Note: the PDK is modified. The flow below ran on ASAP7 with modified .lib files, in which the cells' delays, pin capacitances and power were randomly rescaled. The results are therefore not those of the original ASAP7. The other PDK files (.lef, .gds, wire RC) are unchanged.

<file path="config.mk">
export PLATFORM = asap7
export DESIGN_NAME = uart_rx_mem_loader
export DESIGN_NICKNAME = d
export VERILOG_FILES = /design/src/rtl/uart_pkg.sv /design/src/rtl/byte_packer.sv /design/src/rtl/uart_rx_mem_loader.sv
export SDC_FILE = /design/constraint.sdc
export NUM_CORES = 1
export LEC_CHECK = 0
export BC_NLDM_LIB_FILES = /design/modified/asap7sc7p5t_AO_RVT_FF_nldm_211120.lib /design/modified/asap7sc7p5t_INVBUF_RVT_FF_nldm_220122.lib /design/modified/asap7sc7p5t_OA_RVT_FF_nldm_211120.lib /design/modified/asap7sc7p5t_SIMPLE_RVT_FF_nldm_211120.lib /design/modified/asap7sc7p5t_SEQ_RVT_FF_nldm_220123.lib
export BUFFER_PORTS_ARGS = -buffer_cell BUFx2_ASAP7_75t_R
export CORE_ASPECT_RATIO = 0.8
export CORE_MARGIN = 1
export CORE_UTILIZATION = 65
export CORNER = BC
export CTS_BUF_LIST = BUFx2_ASAP7_75t_R
export DETAILED_ROUTE_END_ITERATION = 12
export PLACE_DENSITY = 0.87
export SLEW_MARGIN = 20
export SYNTH_ARGS = -nofsm -noshare
export SYNTH_HDL_FRONTEND = slang
export SYNTH_HIERARCHICAL = 1
export SYNTH_MINIMUM_KEEP_SIZE = 0
export SYNTH_SLANG_ARGS = --single-unit
</file>
<file path="constraint.sdc">
# times in ps, capacitances in fF
create_clock -name clk -period 410 [get_ports clk]
set_input_delay 20.5 -clock clk [delete_from_list [all_inputs] [get_ports clk]]
set_output_delay 20.5 -clock clk [all_outputs]
set_load 5 [all_outputs]
</file>
<file path="src/rtl/uart_pkg.sv">
// Shared definitions for the UART load path: loader FSM states and load-frame layout.
package uart_pkg;

    typedef enum logic [2:0] {
        ST_IDLE,
        ST_LEN_LO,
        ST_LEN_HI,
        ST_DATA,
        ST_FINISH,
        ST_FAIL
    } loader_state_t;

    localparam int LEN_BYTES  = 2;
    localparam int LEN_BYTE_W = 8;
    localparam int LEN_W      = LEN_BYTES * LEN_BYTE_W;
    // One bit wider than LEN so that LEN=65535 compares cleanly against capacity.
    localparam int WORD_CNT_W = LEN_W + 1;

    // Frame byte order: the length arrives low byte first; payload words arrive MSB first.
    function automatic logic [LEN_W-1:0] frame_len(input logic [LEN_BYTE_W-1:0] hi_byte,
                                                   input logic [LEN_BYTE_W-1:0] lo_byte);
        return {hi_byte, lo_byte};
    endfunction

endpackage

</file>
<file path="src/rtl/byte_packer.sv">
// Shifts received bytes MSB-first into a memory word and flags the byte that completes it.
module byte_packer #(
    parameter int DATA_WIDTH = 8,
    parameter int WORD_BYTES = 2
) (
    input  logic                             clk,
    input  logic                             clear,
    input  logic                             byte_valid,
    input  logic [DATA_WIDTH-1:0]            byte_in,
    output logic                             word_valid,
    output logic [WORD_BYTES*DATA_WIDTH-1:0] word
);

    localparam int WORD_W = WORD_BYTES * DATA_WIDTH;

    logic [WORD_W-1:0] shift_q, shift_d;
    logic [2:0]        cnt_q, cnt_d;

    // The completed word is presented combinationally with the byte that finishes it.
    always_comb begin
        word = shift_q << DATA_WIDTH;
        word[DATA_WIDTH-1:0] = byte_in;
        word_valid = byte_valid && (cnt_q == 3'(WORD_BYTES - 1));
        shift_d = shift_q;
        cnt_d   = cnt_q;
        if (byte_valid) begin
            shift_d = word;
            cnt_d   = word_valid ? 3'd0 : cnt_q + 3'd1;
        end
        if (clear) begin
            shift_d = '0;
            cnt_d   = '0;
        end
    end

    always_ff @(posedge clk) begin
        shift_q <= shift_d;
        cnt_q   <= cnt_d;
    end

endmodule

</file>
<file path="src/rtl/uart_rx_mem_loader.sv">
// Parses a length-prefixed frame from the UART byte stream and writes packed words
// sequentially from address 0.
module uart_rx_mem_loader
    import uart_pkg::*;
#(
    parameter int DATA_WIDTH = 8,
    parameter int WORD_BYTES = 2,
    parameter int ADDR_WIDTH = 12
) (
    input  logic                             clk,
    input  logic                             rst,
    input  logic                             start,
    input  logic [DATA_WIDTH-1:0]            dataIn,
    input  logic                             new_byte_indicate,
    output logic                             mem_wr_en,
    output logic [ADDR_WIDTH-1:0]            mem_addr,
    output logic [WORD_BYTES*DATA_WIDTH-1:0] mem_wr_data,
    output logic                             busy,
    output logic                             done,
    output logic                             error
);

    localparam int WORD_W = WORD_BYTES * DATA_WIDTH;
    localparam logic [WORD_CNT_W-1:0] CAPACITY = WORD_CNT_W'(1) << ADDR_WIDTH;
    localparam logic [WORD_CNT_W-1:0] CNT_ONE  = WORD_CNT_W'(1);
    localparam logic [ADDR_WIDTH-1:0] ADDR_ONE = ADDR_WIDTH'(1);

    loader_state_t           state_q, state_d;
    logic [WORD_CNT_W-1:0]   len_q, len_d;
    logic [WORD_CNT_W-1:0]   word_cnt_q, word_cnt_d;
    logic [ADDR_WIDTH-1:0]   addr_cnt_q, addr_cnt_d;
    logic                    mem_wr_en_q, mem_wr_en_d;
    logic [ADDR_WIDTH-1:0]   mem_addr_q, mem_addr_d;
    logic [WORD_W-1:0]       mem_wr_data_q, mem_wr_data_d;

    logic                    start_accept;
    logic                    packer_valid;
    logic                    word_valid;
    logic [WORD_W-1:0]       word;

    assign start_accept = start && (state_q == ST_IDLE);
    // Once the last word is written, further strobes must not start a new partial word.
    assign packer_valid = new_byte_indicate && (state_q == ST_DATA) && (word_cnt_q != len_q);

    byte_packer #(
        .DATA_WIDTH (DATA_WIDTH),
        .WORD_BYTES (WORD_BYTES)
    ) u_byte_packer (
        .clk        (clk),
        .clear      (rst || start_accept),
        .byte_valid (packer_valid),
        .byte_in    (dataIn),
        .word_valid (word_valid),
        .word       (word)
    );

    always_comb begin
        state_d       = state_q;
        len_d         = len_q;
        word_cnt_d    = word_cnt_q;
        addr_cnt_d    = addr_cnt_q;
        mem_wr_en_d   = 1'b0;
        mem_addr_d    = mem_addr_q;
        mem_wr_data_d = mem_wr_data_q;
        case (state_q)
            ST_IDLE: begin
                if (start_accept) begin
                    len_d      = '0;
                    word_cnt_d = '0;
                    addr_cnt_d = '0;
                    state_d    = ST_LEN_LO;
                end
            end
            ST_LEN_LO: begin
                if (new_byte_indicate) begin
                    len_d[LEN_BYTE_W-1:0] = dataIn[LEN_BYTE_W-1:0];
                    state_d = ST_LEN_HI;
                end
            end
            ST_LEN_HI: begin
                if (new_byte_indicate) begin
                    len_d = WORD_CNT_W'(frame_len(dataIn[LEN_BYTE_W-1:0], len_q[LEN_BYTE_W-1:0]));
                    if (len_d == '0)
                        state_d = ST_FINISH;
                    else if (len_d > CAPACITY)
                        state_d = ST_FAIL;
                    else
                        state_d = ST_DATA;
                end
            end
            ST_DATA: begin
                if (word_cnt_q == len_q) begin
                    state_d = ST_FINISH;
                end else if (word_valid) begin
                    mem_wr_en_d   = 1'b1;
                    mem_addr_d    = addr_cnt_q;
                    mem_wr_data_d = word;
                    addr_cnt_d    = addr_cnt_q + ADDR_ONE;
                    word_cnt_d    = word_cnt_q + CNT_ONE;
                end
            end
            ST_FINISH: state_d = ST_IDLE;
            ST_FAIL:   state_d = ST_IDLE;
            default:   state_d = ST_IDLE;
        endcase
    end

    always_ff @(posedge clk) begin
        if (rst) begin
            state_q       <= ST_IDLE;
            len_q         <= '0;
            word_cnt_q    <= '0;
            addr_cnt_q    <= '0;
            mem_wr_en_q   <= 1'b0;
            mem_addr_q    <= '0;
            mem_wr_data_q <= '0;
        end else begin
            state_q       <= state_d;
            len_q         <= len_d;
            word_cnt_q    <= word_cnt_d;
            addr_cnt_q    <= addr_cnt_d;
            mem_wr_en_q   <= mem_wr_en_d;
            mem_addr_q    <= mem_addr_d;
            mem_wr_data_q <= mem_wr_data_d;
        end
    end

    assign mem_wr_en   = mem_wr_en_q;
    assign mem_addr    = mem_addr_q;
    assign mem_wr_data = mem_wr_data_q;
    assign busy        = (state_q != ST_IDLE);
    assign done        = (state_q == ST_FINISH);
    assign error       = (state_q == ST_FAIL);

endmodule
</file>
<file path="asap7_excerpts/config.mk">
# From asap7/config.mk (excerpt)
# The design's config.mk overrides what is set with ?=.
export DONT_USE_CELLS          = *x1p*_ASAP7* *xp*_ASAP7*
export DONT_USE_CELLS          += SDF* ICG*
export MIN_ROUTING_LAYER       ?= M2
export MIN_CLK_ROUTING_LAYER   ?= M4
export MAX_ROUTING_LAYER       ?= M7
</file>
<file path="asap7_excerpts/tech.lef">
# From asap7/lef/asap7_tech_1x_201209.lef (excerpt)
LAYER M2
  TYPE ROUTING ;
  DIRECTION HORIZONTAL ;
  WIDTH 0.018 ;
  PITCH 0.045 0.036 ;
END M2
LAYER M3
  TYPE ROUTING ;
  DIRECTION VERTICAL ;
  PITCH 0.036 ;
  WIDTH 0.018 ;
END M3
LAYER M4
  TYPE ROUTING ;
  DIRECTION HORIZONTAL ;
  PITCH 0.048 ;
  WIDTH 0.024 ;
END M4
LAYER M5
  TYPE ROUTING ;
  DIRECTION VERTICAL ;
  PITCH 0.048 ;
  WIDTH 0.024 ;
END M5
LAYER M6
  TYPE ROUTING ;
  DIRECTION HORIZONTAL ;
  PITCH 0.064 ;
  WIDTH 0.032 ;
END M6
LAYER M7
  TYPE ROUTING ;
  DIRECTION VERTICAL ;
  PITCH 0.064 ;
  WIDTH 0.032 ;
  TYPE ROUTING ;
  DIRECTION VERTICAL ;
END M7
# From asap7/lef/asap7sc7p5t_28_R_1x_220121a.lef (excerpt)
SITE asap7sc7p5t
  CLASS CORE ;
  SIZE 0.054 BY 0.270 ;
END asap7sc7p5t
</file>
<file path="asap7_excerpts/setRC.tcl">
# From asap7/setRC.tcl (excerpt)
# Resistance in kohm and capacitance in fF, per um of wire. Final timing uses extracted values instead.
set_layer_rc -layer M2 -resistance 4.62311E-02 -capacitance 1.84542E-01
set_layer_rc -layer M3 -resistance 3.63251E-02 -capacitance 1.53955E-01
set_layer_rc -layer M4 -resistance 2.03083E-02 -capacitance 1.89434E-01
set_layer_rc -layer M5 -resistance 1.93005E-02 -capacitance 1.71593E-01
set_layer_rc -layer M6 -resistance 1.18619E-02 -capacitance 1.76146E-01
set_layer_rc -layer M7 -resistance 1.25311E-02 -capacitance 1.47030E-01
set_wire_rc -signal -resistance 3.23151E-02 -capacitance 1.73323E-01
set_wire_rc -clock -resistance 5.13971E-02 -capacitance 1.44549E-01
</file>
<file path="asap7_excerpts/modified/cells.lib">
/* modified .lib: these are not the original PDK's values */
/* An excerpt, not the whole library; the values are the modified ones that the flow read. It holds,
   for a selection of cell families, the type with the most instances after synthesis (run 1). Some
   cells of the worst setup path after synthesis (run 1) are included. Delay tables are given for
   some arcs of that path, cut to the rows and columns near its slews and loads. Where several
   tables fit an arc's edges, the slowest sets its delay; tables that set no delay on this path are
   left out. Further tables are examples, with their first few index points only. Units and nominal
   conditions, the same in each file, are given once. Other cells, attributes and tables are
   omitted. */
/* /design/modified/asap7sc7p5t_AO_RVT_FF_nldm_211120.lib (modified) */
library (asap7sc7p5t_AO_RVT_FF_nldm_211120) {
  delay_model : table_lookup;
  capacitive_load_unit (1,ff);
  leakage_power_unit : "1pW";
  time_unit : "1ps";
  voltage_unit : "1V";
  nom_voltage : 0.77;
  lu_table_template (delay_template_7x7_x1) {
    variable_1 : input_net_transition;
    variable_2 : total_output_net_capacitance;
  }
  power_lut_template (power_template_7x7_x1) {
    variable_1 : input_transition_time;
    variable_2 : total_output_net_capacitance;
  }
  cell (AO21x1_ASAP7_75t_R) {
    area : 0.08748;
    leakage_power () {
      value : 100.058;
    }
    pin (Y) {
      direction : output;
      function : "(A1 * A2) + (B)";
      timing () {
        related_pin : "A1";
        timing_sense : positive_unate;
        timing_type : combinational;
        cell_rise (delay_template_7x7_x1) {
          index_1 ("5, 10, 20");
          index_2 ("0.72, 1.44");
          values ( \
            "11.3211, 13.4096", \
            "12.1272, 14.2191", \
            "13.4618, 15.592" \
          );
        }
      }
      internal_power () {
        related_pin : "B";
        when : "(!A1 * !A2)";
        rise_power (power_template_7x7_x1) {
          index_1 ("5, 10, 20");
          index_2 ("0.72, 1.44");
          values ( \
            "0.0822116, 0.0860792", \
            "0.0782641, 0.0814466", \
            "0.0759528, 0.0788377" \
          );
        }
      }
    }
    pin (A1) {
      direction : input;
      capacitance : 0.688209;
      rise_capacitance : 0.688209;
      fall_capacitance : 0.678873;
    }
    pin (A2) {
      direction : input;
      capacitance : 0.703932;
      rise_capacitance : 0.703932;
      fall_capacitance : 0.703741;
    }
    pin (B) {
      direction : input;
      capacitance : 0.704254;
      rise_capacitance : 0.695768;
      fall_capacitance : 0.704254;
    }
  }
}
/* /design/modified/asap7sc7p5t_INVBUF_RVT_FF_nldm_220122.lib (modified) */
library (asap7sc7p5t_INVBUF_RVT_FF_nldm_211120) {
  lu_table_template (delay_template_7x7_x1) {
    variable_1 : input_net_transition;
    variable_2 : total_output_net_capacitance;
  }
  power_lut_template (power_template_7x7_x1) {
    variable_1 : input_transition_time;
    variable_2 : total_output_net_capacitance;
  }
  cell (BUFx2_ASAP7_75t_R) {
    area : 0.0729;
    leakage_power () {
      value : 72.1922;
    }
    pin (Y) {
      direction : output;
      function : "A";
      timing () {
        related_pin : "A";
        timing_sense : positive_unate;
        timing_type : combinational;
        cell_rise (delay_template_7x7_x1) {
          index_1 ("5, 10, 20, 40");
          index_2 ("1.44, 2.88, 5.76, 11.52");
          values ( \
            "10.1381, 11.9652, 15.2051, 21.3355", \
            "11.3563, 13.1787, 16.4205, 22.5498", \
            "13.5151, 15.3262, 18.5598, 24.6882", \
            "16.446, 18.3154, 21.5597, 27.7465" \
          );
        }
      }
      internal_power () {
        related_pin : "A";
        rise_power (power_template_7x7_x1) {
          index_1 ("5, 10");
          index_2 ("1.44, 2.88");
          values ( \
            "0.150956, 0.157845", \
            "0.146437, 0.152436" \
          );
        }
      }
    }
    pin (A) {
      direction : input;
      capacitance : 0.582812;
      rise_capacitance : 0.582812;
      fall_capacitance : 0.582473;
    }
  }
  cell (INVx1_ASAP7_75t_R) {
    area : 0.04374;
    leakage_power () {
      value : 32.29;
    }
    pin (Y) {
      direction : output;
      function : "!A";
      timing () {
        related_pin : "A";
        timing_sense : negative_unate;
        timing_type : combinational;
        cell_rise (delay_template_7x7_x1) {
          index_1 ("5, 10");
          index_2 ("0.72, 1.44, 2.88");
          values ( \
            "3.08884, 4.26332, 6.56316", \
            "3.96784, 5.26345, 7.55292" \
          );
        }
      }
    }
    pin (A) {
      direction : input;
      capacitance : 0.676879;
      rise_capacitance : 0.676841;
      fall_capacitance : 0.676879;
    }
  }
}
/* /design/modified/asap7sc7p5t_OA_RVT_FF_nldm_211120.lib (modified) */
library (asap7sc7p5t_OA_RVT_FF_nldm_211120) {
  lu_table_template (delay_template_7x7_x1) {
    variable_1 : input_net_transition;
    variable_2 : total_output_net_capacitance;
  }
  cell (OA211x2_ASAP7_75t_R) {
    area : 0.11664;
    leakage_power () {
      value : 125.252;
    }
    pin (Y) {
      direction : output;
      function : "(A1 * B * C) + (A2 * B * C)";
      timing () {
        related_pin : "A2";
        timing_sense : positive_unate;
        timing_type : combinational;
        cell_rise (delay_template_7x7_x1) {
          index_1 ("5, 10, 20");
          index_2 ("1.44, 2.88");
          values ( \
            "10.7793, 12.4352", \
            "11.4644, 13.095", \
            "13.0788, 14.6984" \
          );
        }
      }
    }
    pin (A1) {
      direction : input;
      capacitance : 0.432933;
      rise_capacitance : 0.429311;
      fall_capacitance : 0.432933;
    }
    pin (A2) {
      direction : input;
      capacitance : 0.456335;
      rise_capacitance : 0.456054;
      fall_capacitance : 0.456335;
    }
    pin (B) {
      direction : input;
      capacitance : 0.349614;
      rise_capacitance : 0.349614;
      fall_capacitance : 0.344233;
    }
    pin (C) {
      direction : input;
      capacitance : 0.357809;
      rise_capacitance : 0.357809;
      fall_capacitance : 0.351314;
    }
  }
}
/* /design/modified/asap7sc7p5t_SIMPLE_RVT_FF_nldm_211120.lib (modified) */
library (asap7sc7p5t_SIMPLE_RVT_FF_nldm_250407) {
  lu_table_template (delay_template_7x7) {
    variable_1 : input_net_transition;
    variable_2 : total_output_net_capacitance;
  }
  cell (AND3x1_ASAP7_75t_R) {
    area : 0.08748;
    cell_leakage_power : 59.3237;
    leakage_power () {
      value : 59.3237;
    }
    pin (Y) {
      direction : output;
      function : "(A * B * C)";
    }
    pin (A) {
      direction : input;
      capacitance : 0.744787;
      rise_capacitance : 0.743761;
      fall_capacitance : 0.744787;
    }
    pin (B) {
      direction : input;
      capacitance : 0.69819;
      rise_capacitance : 0.69819;
      fall_capacitance : 0.685455;
    }
    pin (C) {
      direction : input;
      capacitance : 0.735775;
      rise_capacitance : 0.735775;
      fall_capacitance : 0.722165;
    }
  }
  cell (AND4x2_ASAP7_75t_R) {
    area : 0.11664;
    pin (Y) {
      direction : output;
      function : "(A * B * C * D)";
      timing () {
        related_pin : "A";
        timing_sense : positive_unate;
        timing_type : combinational;
        cell_fall (delay_template_7x7) {
          index_1 ("10, 20");
          index_2 ("1.44, 2.88");
          values ( \
            "8.13504, 9.38059", \
            "9.89684, 11.1588" \
          );
        }
      }
    }
    pin (A) {
      direction : input;
      capacitance : 0.748807;
      rise_capacitance : 0.747576;
      fall_capacitance : 0.748807;
    }
    pin (B) {
      direction : input;
      capacitance : 0.699552;
      rise_capacitance : 0.699552;
      fall_capacitance : 0.687096;
    }
    pin (C) {
      direction : input;
      capacitance : 0.696958;
      rise_capacitance : 0.696958;
      fall_capacitance : 0.684099;
    }
    pin (D) {
      direction : input;
      capacitance : 0.717172;
      rise_capacitance : 0.717172;
      fall_capacitance : 0.703233;
    }
  }
  cell (NAND2x1_ASAP7_75t_R) {
    area : 0.08748;
    cell_leakage_power : 58.4182;
    leakage_power () {
      value : 58.4182;
    }
    pin (Y) {
      direction : output;
      function : "(!A) + (!B)";
      timing () {
        related_pin : "A";
        timing_sense : negative_unate;
        timing_type : combinational;
        cell_rise (delay_template_7x7) {
          index_1 ("5, 10, 20");
          index_2 ("2.88, 5.76, 11.52");
          values ( \
            "10.3735, 16.1843, 27.7257", \
            "11.6484, 17.4806, 29.036", \
            "14.2606, 20.1034, 31.6903" \
          );
        }
      }
    }
    pin (A) {
      direction : input;
      capacitance : 1.03582;
      rise_capacitance : 1.03582;
      fall_capacitance : 1.0035;
    }
    pin (B) {
      direction : input;
      capacitance : 1.03733;
      rise_capacitance : 1.03578;
      fall_capacitance : 1.03733;
    }
  }
  cell (NOR2x1_ASAP7_75t_R) {
    area : 0.08748;
    cell_leakage_power : 41.7443;
    leakage_power () {
      value : 41.7443;
    }
    pin (Y) {
      direction : output;
      function : "(!A * !B)";
      timing () {
        related_pin : "A";
        timing_sense : negative_unate;
        timing_type : combinational;
        cell_rise (delay_template_7x7) {
          index_1 ("5, 10, 20");
          index_2 ("0.72, 1.44, 2.88");
          values ( \
            "4.59917, 5.87965, 8.38411", \
            "5.42528, 6.74663, 9.26362", \
            "6.48957, 8.06499, 10.8618" \
          );
        }
      }
    }
    pin (A) {
      direction : input;
      capacitance : 1.04586;
      rise_capacitance : 1.01064;
      fall_capacitance : 1.04586;
    }
    pin (B) {
      direction : input;
      capacitance : 1.06002;
      rise_capacitance : 1.06002;
      fall_capacitance : 1.05814;
    }
  }
  cell (OR3x1_ASAP7_75t_R) {
    area : 0.08748;
    cell_leakage_power : 69.8944;
    leakage_power () {
      value : 69.8944;
    }
    pin (Y) {
      direction : output;
      function : "(A) + (B) + (C)";
    }
    pin (A) {
      direction : input;
      capacitance : 0.777897;
      rise_capacitance : 0.777897;
      fall_capacitance : 0.776436;
    }
    pin (B) {
      direction : input;
      capacitance : 0.729693;
      rise_capacitance : 0.715737;
      fall_capacitance : 0.729693;
    }
    pin (C) {
      direction : input;
      capacitance : 0.769059;
      rise_capacitance : 0.753464;
      fall_capacitance : 0.769059;
    }
  }
  cell (OR5x1_ASAP7_75t_R) {
    area : 0.11664;
    pin (Y) {
      direction : output;
      function : "(A) + (B) + (C) + (D) + (E)";
      timing () {
        related_pin : "E";
        timing_sense : positive_unate;
        timing_type : combinational;
        cell_fall (delay_template_7x7) {
          index_1 ("5, 10, 20");
          index_2 ("0.72, 1.44");
          values ( \
            "24.5765, 27.0531", \
            "25.2282, 27.6987", \
            "26.3627, 28.835" \
          );
        }
      }
    }
    pin (A) {
      direction : input;
      capacitance : 0.675135;
      rise_capacitance : 0.675135;
      fall_capacitance : 0.672869;
    }
    pin (B) {
      direction : input;
      capacitance : 0.621749;
      rise_capacitance : 0.60819;
      fall_capacitance : 0.621749;
    }
    pin (C) {
      direction : input;
      capacitance : 0.619364;
      rise_capacitance : 0.605147;
      fall_capacitance : 0.619364;
    }
    pin (D) {
      direction : input;
      capacitance : 0.619847;
      rise_capacitance : 0.604526;
      fall_capacitance : 0.619847;
    }
    pin (E) {
      direction : input;
      capacitance : 0.668362;
      rise_capacitance : 0.652065;
      fall_capacitance : 0.668362;
    }
  }
  cell (XOR2x2_ASAP7_75t_R) {
    area : 0.16038;
    cell_leakage_power : 124.599;
    leakage_power () {
      value : 124.599;
    }
    pin (Y) {
      direction : output;
      function : "(A * !B) + (!A * B)";
      timing () {
        related_pin : "B";
        timing_sense : negative_unate;
        timing_type : combinational;
        when : "A";
        cell_fall (delay_template_7x7) {
          index_1 ("5, 10, 20");
          index_2 ("1.44, 2.88");
          values ( \
            "10.428, 11.5914", \
            "10.9273, 12.0914", \
            "11.7466, 12.9139" \
          );
        }
      }
    }
    pin (A) {
      direction : input;
      capacitance : 0.816577;
      rise_capacitance : 0.75335;
      fall_capacitance : 0.816577;
    }
    pin (B) {
      direction : input;
      capacitance : 0.887027;
      rise_capacitance : 0.887027;
      fall_capacitance : 0.881664;
    }
  }
}
/* /design/modified/asap7sc7p5t_SEQ_RVT_FF_nldm_220123.lib (modified) */
library (asap7sc7p5t_SEQ_RVT_FF_nldm_220123) {
  lu_table_template (delay_template_7x7) {
    variable_1 : input_net_transition;
    variable_2 : total_output_net_capacitance;
  }
  power_lut_template (passive_power_template_7x1) {
    variable_1 : input_transition_time;
  }
  cell (DFFHQNx1_ASAP7_75t_R) {
    area : 0.2916;
    leakage_power () {
      value : 120.558;
    }
    pin (QN) {
      direction : output;
      function : "IQN";
      timing () {
        related_pin : "CLK";
        timing_sense : non_unate;
        timing_type : rising_edge;
        cell_rise (delay_template_7x7) {
          index_1 ("5, 10");
          index_2 ("0.72, 1.44");
          values ( \
            "29.7043, 32.6359", \
            "31.0885, 33.985" \
          );
        }
      }
    }
    pin (CLK) {
      direction : input;
      capacitance : 0.459369;
      rise_capacitance : 0.455355;
      fall_capacitance : 0.459369;
      internal_power () {
        when : "(!D * !QN)";
        fall_power (passive_power_template_7x1) {
          index_1 ("5, 10, 20");
          values ( \
            "0.554753, 0.550275, 0.54629" \
          );
        }
      }
    }
    pin (D) {
      direction : input;
      capacitance : 0.546788;
      rise_capacitance : 0.546788;
      fall_capacitance : 0.544945;
    }
    ff (IQN,IQNN) {
      clocked_on : "CLK";
      next_state : "!D";
    }
  }
}
</file>
The following results are with the modified .lib, not the original.
== The excerpt's cells in the synthesized netlist (run 1) ==
Cells by type
  DFFHQNx1: number 88, area 25.661 µm²
  INVx1: number 81, area 3.543 µm²
  BUFx2: number 68, area 4.957 µm²
  AO21x1: number 60, area 5.249 µm²
  OA211x2: number 34, area 3.966 µm²
  NOR2x1: number 26, area 2.274 µm²
  AND3x1: number 24, area 2.100 µm²
  OR3x1: number 24, area 2.100 µm²
  NAND2x1: number 21, area 1.837 µm²
  XOR2x2: number 11, area 1.764 µm²
  OR5x1: number 2, area 0.233 µm²
  AND4x2: number 1, area 0.117 µm²
  other types (23): number 114, area 12.991 µm²
  total: number 554, area 66.791 µm²

== Worst setup path after synthesis (run 1), arc by arc ==
Ideal clock, no wire load.
Launch
  kind: register to register
  clock arrival at the launching flip-flop: 0.0 ps
Arcs
  DFFHQNx1: timing arc CLK to QN, edges rise to rise, input slew 0.0 ps, fanout 1, output load 1.35 fF, arc delay 30.9 ps, output arrival 30.9 ps
  BUFx6f: timing arc A to Y, edges rise to rise, input slew 14.8 ps, fanout 8, output load 5.98 fF, arc delay 12.5 ps, output arrival 43.4 ps
  XOR2x2: timing arc B to Y, edges rise to fall, input slew 7.5 ps, fanout 1, output load 0.73 fF, arc delay 10.1 ps, output arrival 53.5 ps
  OR4x1: timing arc C to Y, edges fall to fall, input slew 3.7 ps, fanout 1, output load 0.67 fF, arc delay 19.2 ps, output arrival 72.6 ps
  OR5x1: timing arc E to Y, edges fall to fall, input slew 7.5 ps, fanout 1, output load 0.52 fF, arc delay 24.2 ps, output arrival 96.8 ps
  OA21x2: timing arc A2 to Y, edges fall to fall, input slew 8.0 ps, fanout 1, output load 1.34 fF, arc delay 10.0 ps, output arrival 106.9 ps
  BUFx6f: timing arc A to Y, edges fall to fall, input slew 4.5 ps, fanout 5, output load 4.63 fF, arc delay 9.9 ps, output arrival 116.7 ps
  BUFx2: timing arc A to Y, edges fall to fall, input slew 5.8 ps, fanout 10, output load 7.03 fF, arc delay 16.7 ps, output arrival 133.5 ps
  AND2x2: timing arc B to Y, edges fall to fall, input slew 16.1 ps, fanout 5, output load 6.15 fF, arc delay 14.2 ps, output arrival 147.6 ps
  AND4x2: timing arc A to Y, edges fall to fall, input slew 10.9 ps, fanout 3, output load 2.64 fF, arc delay 9.3 ps, output arrival 157.0 ps
  BUFx2: timing arc A to Y, edges fall to fall, input slew 5.8 ps, fanout 10, output load 6.87 fF, arc delay 16.6 ps, output arrival 173.6 ps
  NAND2x1: timing arc A to Y, edges fall to rise, input slew 15.8 ps, fanout 9, output load 6.04 fF, arc delay 19.6 ps, output arrival 193.1 ps
  BUFx2: timing arc A to Y, edges rise to rise, input slew 31.5 ps, fanout 10, output load 5.93 fF, arc delay 20.5 ps, output arrival 213.6 ps
  OA211x2: timing arc A2 to Y, edges rise to rise, input slew 16.6 ps, fanout 1, output load 0.58 fF, arc delay 11.6 ps, output arrival 225.2 ps
  BUFx2: timing arc A to Y, edges rise to rise, input slew 4.4 ps, fanout 1, output load 0.55 fF, arc delay 8.8 ps, output arrival 234.0 ps
End of the path
  arrival time: 234.0 ps
  required time: 397.0 ps
  slack: 163.0 ps

The following results are with the modified .lib, not the original.
==> results of run 1 <==
registers in the layout, indices dropped and copies added, names as in the netlist:
signal and count:
mem_wr_en 1, addr_cnt_q 12, u_byte_packer/cnt_q 3, len_q 16
mem_addr 12, state_q 3, word_cnt_q 17, u_byte_packer/shift_q 8
mem_wr_data 16
power by group:
group | total, mW | leakage (nW) | switching [mW] | internal [mW]
logic | 0.193 | 29.6 | 0.130 | 0.0631
clock network | 0.131 | 0.615 | 0.105 | 0.0252
registers | 0.278 | 11.6 | 0.0178 | 0.260
area by class of cell:
| type | count | share of cell area [%] |
|---|---|---|
| clock buffers | 9 | 0.967 |
| clock inverters | 6 | 0.645 |
| inverters | 82 | 5.37 |
| multi-input cells | 308 | 46.3 |
| flip-flops and latches | 88 | 37.8 |
| well taps | 66 | 2.84 |
| repair buffers | 53 | 6.08 |
Yosys cell counts, types with 5 or more instances:
master and count:
AND2x2 14, AND3x1 24, AND4x1 7, AND5x1 5, AO21x1 60, AO32x1 12, AOI21x1 13, BUFx2 68
DFFHQNx1 88, INVx1 81, NAND2x1 21, NOR2x1 26, OA211x2 34, OA21x2 14, OAI21x1 8, OR2x2 7
OR3x1 24, OR4x1 10, XOR2x2 11
worst max-delay path, delay by kind of cell, from the launching register on:
family / cells / cell delay [ps]
AND/OR/NAND/NOR: 5 / 146
flip-flops: 1 / 49
buffers and inverters: 2 / 40
AO/OA/AOI/OAI: 2 / 35
logic make-up (layout without fill, tap and decap cells):
kind of cell	Yosys count	count (layout)	synth area share, %
buf+inv	158	150	14.6
compound gates	149	149	23.6
simple gates	144	144	19.8
flops	88	88	38.4
xor+xnor	15	15	3.60
path summary, 6_finish.rpt:
check               start                endpoint  slack [ps]  cells past startpoint
min reg2reg  mem_addr[11]            mem_addr[11]          36                      2
max            state_q[0]           addr_cnt_q[5]         103                      9
max reg2reg    state_q[0]           addr_cnt_q[5]         103                      9
min                 start  u_byte_packer/cnt_q[1]           2                      3
what timing repair did:
action | CTS | global route
setup endpoints to repair | 0 | 0
endpoints found under the hold margin | 20 | 0
hold buffers | 8 | 0
resized for setup | 0 | 0
layer usage:
metal / GRT usage [%] / vias up
M7: 0 / -
M6: 0 / 0
M5: 2.58 / 0
M4: 2.91 / 40
M3: 18.8 / 297
M2: 24.2 / 2410
M1: - / 1812
==> impl_metrics.yaml, run 1 <==
routing:
  routed_wl_um: 1180
  avgViaCountPerCell: 7.45
  antenna_left: 0
  m3_length_um: 551
  topRoutingLayerUsed: "M5"
  routedLengthm2_um: 458
  routedWlPerCell_um: 1.92
  vias: 4559
  firstDrtPassIters: 4
  drc: 0
  drtIter0Drc: 96
  wl_m4_um: 132
layout:
  final_util_pct: 67.5
  antenna_cells: 0
  final_cell_mix: "DFFHQNx1, INVx1, AO21x1, BUFx2, OA211x2"
  area_delta_synth_final_pct: 1.57
  fin_cells: 612
  layout_commonest_cell: "DFFHQNx1"
  drive_gt1_share_pct: 28.4
  final_nets: 554
  stdcell_area_um2: 67.8
  fillers: 531
  multi_input_area_um2: 31.4
  register_area_um2: 25.7
synth:
  avgSynthCellArea_um2: 0.121
  synth_top_area_share_pct: 38.4
  synth_largest_area_cell: "DFFHQNx1"
  netlist_instances: 554
  synthArstFlopShare_pct: 0
  synth_area_um2: 66.8
  yosys_warnings: 33
  synthFlopType: "DFFHQNx1"
  synth.distinct_cells: 35
  ys_top_cells_by_area: "DFFHQNx1, AO21x1, BUFx2"
  synth-seq-cells: 88
  yosysSeqAreaShare_pct: 38.4
  syn_nets: 566
global_route:
  grt_pass1_wl_um: 1930
  grt_max_degree: 71
  track_usage_pct: 9.91
  globalRouteOverflowTotal: 0
  grt_pass1_vias: 4051
worst_setup_path:
  critPathMaxFanout: 36
  crit_path_start_kind: "flop"
  crit_required_ps: 436
  cp_data_arrival_time_ps: 333
  cp-end-kind: "flop"
  crit_path_cell_trace: "INVx1 -> AND3x1 -> BUFx3 -> OA21x2 -> AND2x2 -> AND4x2 -> NAND2x1 -> OR4x1 -> AOI21x1"
  slowest_delay_ps: 49
  crit_path_top_delay_cell: "DFFHQNx1"
  worstSetupPathType: "flop to flop"
power_and_ir_drop:
  ir_worst_vdd_mv: 4.95
  fin_total_pwr_uw: 601
  p_leak_nw: 41.9
  powerDensity_mw_per_mm2: 8860
timing:
  tns_ps: 0
  report.final.slew_viol_count: 0
  max_freq_mhz: 3260
  post-route-period-util_pct: 74.9
  worstMarginPinSlew_ps: 132
  hold_viol: 0
  relSlewSlack_pct: 58.8
  rsz0062_at_grt: "no"
  whs_ps: 2.46
  final.setup_skew_ps: 3.90
  finalCriticalPeriod_ps: 307
  finalSetupViolCount: 0
  fin_ws_ps: 103
place:
  routabilityCongestion: 0.528
  place_area_um2: 65.8
  io_buffers: 43
  post-place-cells: 588
  dpl.hpwl_um: 810
  dp_slack_ps: 113
cts:
  cts_buffer_depth: 2
  htree_levels: 3
  cts_tree: "built"
  insertion_delay_ps: 38
  cts_inserted_buffers: 9
  postCtsSetupBuffers: 0
  cts_sinks: 88
  cts.reportedPaths.clkPinSlew_ps: 23
  root_buffer: "BUFx2"
floorplanning:
  die_y_um: 11.1
  core_um2: 101
  fp.dieW_um: 13.3
  io_pins: 44
  num_rows: 33
  initial_core_util_pct: 66.4
  die_area_um2: 148
hold_path:
  min_path_type: "input port to flop"
run_status:
  status: "complete, no violations"
flow_run:
  drv_cap: 0
Power figures use the tool's default switching activity.
==> inputs of run 2 (changes only) <==
--- a/config.mk
+++ b/config.mk
@@ -9,11 +9,11 @@
 export BUFFER_PORTS_ARGS = -buffer_cell BUFx2_ASAP7_75t_R
 export CORE_ASPECT_RATIO = 0.8
 export CORE_MARGIN = 1
-export CORE_UTILIZATION = 65
+export CORE_UTILIZATION = 56
 export CORNER = BC
 export CTS_BUF_LIST = BUFx2_ASAP7_75t_R
 export DETAILED_ROUTE_END_ITERATION = 12
-export PLACE_DENSITY = 0.87
+export PLACE_DENSITY = 0.8
 export SLEW_MARGIN = 20
 export SYNTH_ARGS = -nofsm -noshare
 export SYNTH_HDL_FRONTEND = slang
==> constraint.sdc (replaced) <==
# times in ps, capacitances in fF
create_clock -name clk -period 250 [get_ports clk]
set_input_delay 12.5 -clock clk [delete_from_list [all_inputs] [get_ports clk]]
set_output_delay 12.5 -clock clk [all_outputs]
set_load 5 [all_outputs]
The following results are with the modified .lib, not the original.
==> run 2 against run 1 <==
Against the previous run:
- worst setup slack got worse by 90 ps
- global-route usage is 0.58 points lower
- power rose by 70%
- combinational power grew 73%
- clock skew grew 0.21 ps
- fmax up 29%
- core utilization decreased by 6.4 points
- largest cell class unchanged
- largest power group unchanged
==> impl_metrics.yaml, run 2 (synthesized netlist as in run 1, its figures left out) <==
run_status:
  status: "complete, no violations"
power_and_ir_drop:
  p_leak_nw: 43.3
  powerDensity_mw_per_mm2: 14500
  fin_total_pwr_mw: 1.02
  ir_worst_vdd_mv: 4.39
routing:
  routed_wl_um: 1230
  vias: 4751
  antenna_left: 0
  drc: 0
  firstDrtPassIters: 4
  routedWlPerCell_um: 1.92
  drtIter0Drc: 135
  avgViaCountPerCell: 7.40
worst_setup_path:
  cp_data_arrival_time_ps: 268
  crit_required_ps: 280
  reg2reg_depth: 10
  r2r-end: "word_cnt_q[10]"
  crit_path_start_kind: "flop"
  critPathMaxFanout: 17
  timing.rr.start: "word_cnt_q[2]"
  cp-end-kind: "flop"
  ff2ff_setup_slack_ps: 13
  worstSetupPathType: "flop to flop"
global_route:
  grt_pass1_wl_um: 2010
  grt.busiest_layer: "M2"
  grt_pass1_vias: 4330
  grt_max_degree: 29
  globalRouteOverflowTotal: 0
  gr-usage-m2_pct: 22.3
  grtUsagem3_pct: 17.7
  track_usage_pct: 9.33
  grt.m4_usage_pct: 3.29
cts:
  cts.reportedPaths.clkPinSlew_ps: 24
  htree_levels: 3
  cts_inserted_buffers: 9
  cts_tree: "built"
  postCtsSetupBuffers: 0
  root_buffer: "BUFx2"
  insertion_delay_ps: 39
  cts_buffer_depth: 2
  cts-resized-gates: 0
  cts_sinks: 88
hold_path:
  hold_path_startpoint: "dataIn[1]"
  hold_end: "len_q[1]"
  holdPathStages: 4
  min_path_type: "input port to flop"
flow_run:
  drv_cap: 0
floorplanning:
  num_rows: 35
  core_um2: 115
  die_y_um: 11.8
  die_area_um2: 167
  initial_core_util_pct: 58.2
  io_pins: 44
  fp.dieW_um: 14.2
timing:
  relSlewSlack_pct: 74.3
  whs_ps: 1.96
  finalCriticalPeriod_ps: 237
  report.final.slew_viol_count: 0
  finalSetupViolCount: 0
  post-route-period-util_pct: 94.9
  fin_ws_ps: 12.6
  max_freq_mhz: 4210
  worstMarginPinSlew_ps: 82.3
  final.setup_skew_ps: 4.11
  hold_viol: 0
  rsz0062_at_grt: "no"
  tns_ps: 0
place:
  dp_slack_ps: 17.5
  io_buffers: 43
  post-place-cells: 604
  routabilityCongestion: 0.571
  dpl.hpwl_um: 862
layout:
  antenna_cells: 0
  area_delta_synth_final_pct: 4.96
  layout_commonest_cell: "DFFHQNx1"
  drive_gt1_share_pct: 32.0
  fillers: 607
  final_nets: 579
  fin_cells: 642
  regMostFlops: "word_cnt_q"
  final_cell_mix: "DFFHQNx1, INVx1, BUFx2"
  largest_reg_flops: 17
==> run 2: worst max-delay path, cell delays in order (launching register included) <==
cell	delay [ps]
DFFHQNx1	45
XOR2x2	14
OR4x1	19
OR5x1	24
OA21x2	17
AND2x2	15
AND4x2	14
AO21x1	18
BUFx3	18
AO221x1	26
AOI21x1	8
==> run 2: final cells by class <==
type                       instances  area [um2]  share of cell area [%]
tap                               70        2.04                    2.91
timing repair buffer              78        5.88                    8.38
multi-input combinational        308        31.4                    44.8
sequential                        88        25.7                    36.6
inverter                          82        3.65                    5.20
clock buffer                       9       0.656                   0.936
clock inverter                     7       0.831                    1.19
==> run 2: where the power goes <==
| group | total [mW] | switching (mW) | internal [mW] |
|---|---|---|---|
| sequential | 0.449 | 0.0226 | 0.426 |
| combinational | 0.334 | 0.225 | 0.110 |
| clock | 0.236 | 0.189 | 0.0469 |
==> run 2: worst max path at each step <==
stage               slack, ps             end  cells past startpoint           start
floorplan                   3  mem_wr_data[0]                     14   word_cnt_q[0]
finish                     13  word_cnt_q[10]                     10   word_cnt_q[2]
global placement           20  word_cnt_q[10]                     10  word_cnt_q[13]
CTS                        17  word_cnt_q[10]                     10   word_cnt_q[2]
detailed placement         18  word_cnt_q[10]                     10   word_cnt_q[2]
global route                9  word_cnt_q[10]                     10   word_cnt_q[2]
==> run 2: what timing repair did <==
| item | in CTS | in global routing |
|---|---|---|
| hold buffers | 21 | 1 |
| hold endpoints to repair | 36 | 1 |
| setup endpoints to repair | 0 | 0 |
==> run 2: per-stage QoR <==
step	area (um2)	utilization, %
final	70.1	61.1
after global routing	70.1	61.1
after CTS	70.0	61.0
after detailed placement	67.0	58.4
after global placement	67.0	58.4
after floorplan	66.8	-
==> run 2: per-layer routing <==
| metal | wire length [um] | up-vias |
|---|---|---|
| M1 | - | 1863 |
| M2 | 458 | 2485 |
| M3 | 573 | 362 |
| M4 | 165 | 41 |
| M5 | 35 | 0 |
| M6 | 0 | 0 |
| M7 | 0 | - |
==> inputs of run 3 (changes only) <==
--- a/config.mk
+++ b/config.mk
@@ -6,14 +6,15 @@
 export NUM_CORES = 1
 export LEC_CHECK = 0
 export BC_NLDM_LIB_FILES = /design/modified/asap7sc7p5t_AO_RVT_FF_nldm_211120.lib /design/modified/asap7sc7p5t_INVBUF_RVT_FF_nldm_220122.lib /design/modified/asap7sc7p5t_OA_RVT_FF_nldm_211120.lib /design/modified/asap7sc7p5t_SIMPLE_RVT_FF_nldm_211120.lib /design/modified/asap7sc7p5t_SEQ_RVT_FF_nldm_220123.lib
-export BUFFER_PORTS_ARGS = -buffer_cell BUFx2_ASAP7_75t_R
 export CORE_ASPECT_RATIO = 0.8
 export CORE_MARGIN = 1
-export CORE_UTILIZATION = 56
+export CORE_UTILIZATION = 59
 export CORNER = BC
 export CTS_BUF_LIST = BUFx2_ASAP7_75t_R
 export DETAILED_ROUTE_END_ITERATION = 12
+export DONT_BUFFER_PORTS = 1
 export PLACE_DENSITY = 0.8
+export RECOVER_POWER = 50
 export SLEW_MARGIN = 20
 export SYNTH_ARGS = -nofsm -noshare
 export SYNTH_HDL_FRONTEND = slang
The following results are with the modified .lib, not the original.
==> run 3 against run 2 <==
Against the previous run:
- die area down 4.3%
- fmax up 5.4%
- worst setup slack better by 12 ps
- sequential share of layout area up 1.0 points
- first-iteration DRC count down 2.2%
- combinational power about the same
- largest cell class unchanged
- via count down 0.17%
- core utilization up 1.7 points
- critical path type unchanged
- largest power group unchanged
==> impl_metrics.yaml, run 3 (synthesized netlist as in run 1, its figures left out) <==
run_status:
  status: "complete, no violations"
power_and_ir_drop:
  powerDensity_mw_per_mm2: 14800
  p_leak_nw: 41.9
  ir_worst_vdd_mv: 4.29
routing:
  firstDrtPassIters: 4
  drtIter0Drc: 132
  avgViaCountPerCell: 7.67
  routed_wl_um: 1270
  drc: 0
  vias: 4743
  routedWlPerCell_um: 2.06
  antenna_left: 0
worst_setup_path:
  critPathMaxFanout: 27
  cp_top_family: "simple AND/OR/NAND/NOR gates"
  timing.rr.start: "word_cnt_q[2]"
  cpMostUsedCell: "AND2x2"
  r2r-end: "word_cnt_q[1]"
  ff2ff_setup_slack_ps: 25
  slowest_delay_ps: 46
  crit_path_start_kind: "flop"
  reg2reg_depth: 9
  cp.buffers_inverters: 1
  cp_data_arrival_time_ps: 261
  worstSetupPathType: "flop to flop"
  crit_path_cell_trace: "XOR2x2 -> OR4x1 -> OR5x1 -> OA21x2 -> AND2x2 -> AND4x2 -> BUFx2 -> AND2x2 -> AO32x1"
  crit_required_ps: 286
  crit_path_top_delay_cell: "DFFHQNx1"
  cp-end-kind: "flop"
global_route:
  grt_pass1_wl_um: 2040
  track_usage_pct: 9.70
  grt_max_degree: 31
  grt_pass1_vias: 4209
  globalRouteOverflowTotal: 0
layout:
  fin_cells: 618
  antenna_cells: 0
  drive_gt1_share_pct: 29.1
  final_cell_mix: "DFFHQNx1, INVx1, AO21x1"
  area_delta_synth_final_pct: 2.03
  final_nets: 558
  regMostFlops: "word_cnt_q"
  largest_reg_flops: 17
  layout_commonest_cell: "DFFHQNx1"
  final_util_pct: 62.8
  fillers: 552
timing:
  tns_ps: 0
  final.setup_skew_ps: 4.19
  whs_ps: 2.90
  hold_viol: 0
  report.final.slew_viol_count: 0
  relSlewSlack_pct: 69.3
  fin_ws_ps: 24.8
  rsz0062_at_grt: "no"
  finalSetupViolCount: 0
  post-route-period-util_pct: 90.1
  max_freq_mhz: 4440
  finalCriticalPeriod_ps: 225
  worstMarginPinSlew_ps: 98.2
place:
  dp_slack_ps: 30.4
  io_buffers: 0
  dpl.hpwl_um: 847
  routabilityCongestion: 0.534
  post-place-cells: 557
cts:
  postCtsSetupBuffers: 0
  cts.reportedPaths.clkPinSlew_ps: 25
  cts_tree: "built"
  cts_buffer_depth: 2
  cts_inserted_buffers: 9
  cts_sinks: 88
  htree_levels: 3
  cts-resized-gates: 0
  root_buffer: "BUFx2"
  insertion_delay_ps: 38
hold_path:
  hold_path_startpoint: "dataIn[2]"
  holdPathStages: 4
  min_path_type: "input port to flop"
  hold_end: "len_q[2]"
floorplanning:
  core_um2: 109
  fp.dieW_um: 13.9
  num_rows: 34
  die_y_um: 11.5
  initial_core_util_pct: 61.5
  io_pins: 44
  die_area_um2: 160
flow_run:
  drv_cap: 0
run 3: cell count changes in the layout (fill, tap and decap cells not counted), sizes merged:
cell / before / now
BUF: 87 / 66
CKINVDC: 1 / 0
run 3: layout make-up:
cell class                 count  area (um2)  share of cell area (%)
multi-input combinational    308        31.4                    46.1
sequential                    88        25.7                    37.7
timing repair buffer          57        4.34                    6.38
inverter                      82        3.59                    5.26
tap                           68        1.98                    2.91
clock buffer                   9       0.656                   0.963
clock inverter                 6       0.525                   0.770
run 3: worst reg2reg max path, delay by kind of cell (launching register included):
family	cells	stage delay, ps
AOI/OAI and AO/OA	2	36
xor gates and xnor gates	1	14
buffers and inverters	1	24
DFF	1	46
and+or+nand+nor	5	104
run 3: worst max path at each step:
stage / startpoint / end / slack (ps) / cells after the start
finish: word_cnt_q[2] / word_cnt_q[1] / 25 / 9
global route: word_cnt_q[2] / word_cnt_q[1] / 19 / 9
CTS: word_cnt_q[2] / word_cnt_q[10] / 31 / 10
detailed placement: word_cnt_q[1] / word_cnt_q[10] / 30 / 10
global placement: word_cnt_q[1] / word_cnt_q[10] / 33 / 10
floorplan: word_cnt_q[0] / mem_wr_data[0] / 3 / 14
run 3: report_power, final:
group          switching, mW  internal [mW]  total, mW
combinational          0.227          0.110      0.337
sequential            0.0215          0.426      0.448
clock                  0.181         0.0443      0.225
run 3: repair_timing:
action | in CTS | in global routing
hold buffers | 45 | 1
hold endpoints to repair | 58 | 1
endpoints found under the setup margin | 0 | 0
run 3: stage by stage:
| stage | total power [mW] | instance area (um2) |
|---|---|---|
| after floorplan | 0.767 | 66.8 |
| after global placement | 0.771 | 63.7 |
| after detailed placement | 0.775 | 63.7 |
| after CTS | 1.01 | 68.2 |
| after global routing | 1.04 | 68.1 |
| final | 1.01 | 68.1 |
run 3: layer usage:
metal | vias up | track usage (%) | wire (um)
M6 | 0 | 0 | 0
M1 | 1820 | - | -
M7 | - | 0 | 0
M3 | 357 | 18.0 | 589
M4 | 44 | 3.34 | 174
M5 | 0 | 2.17 | 34
M2 | 2522 | 23.9 | 473
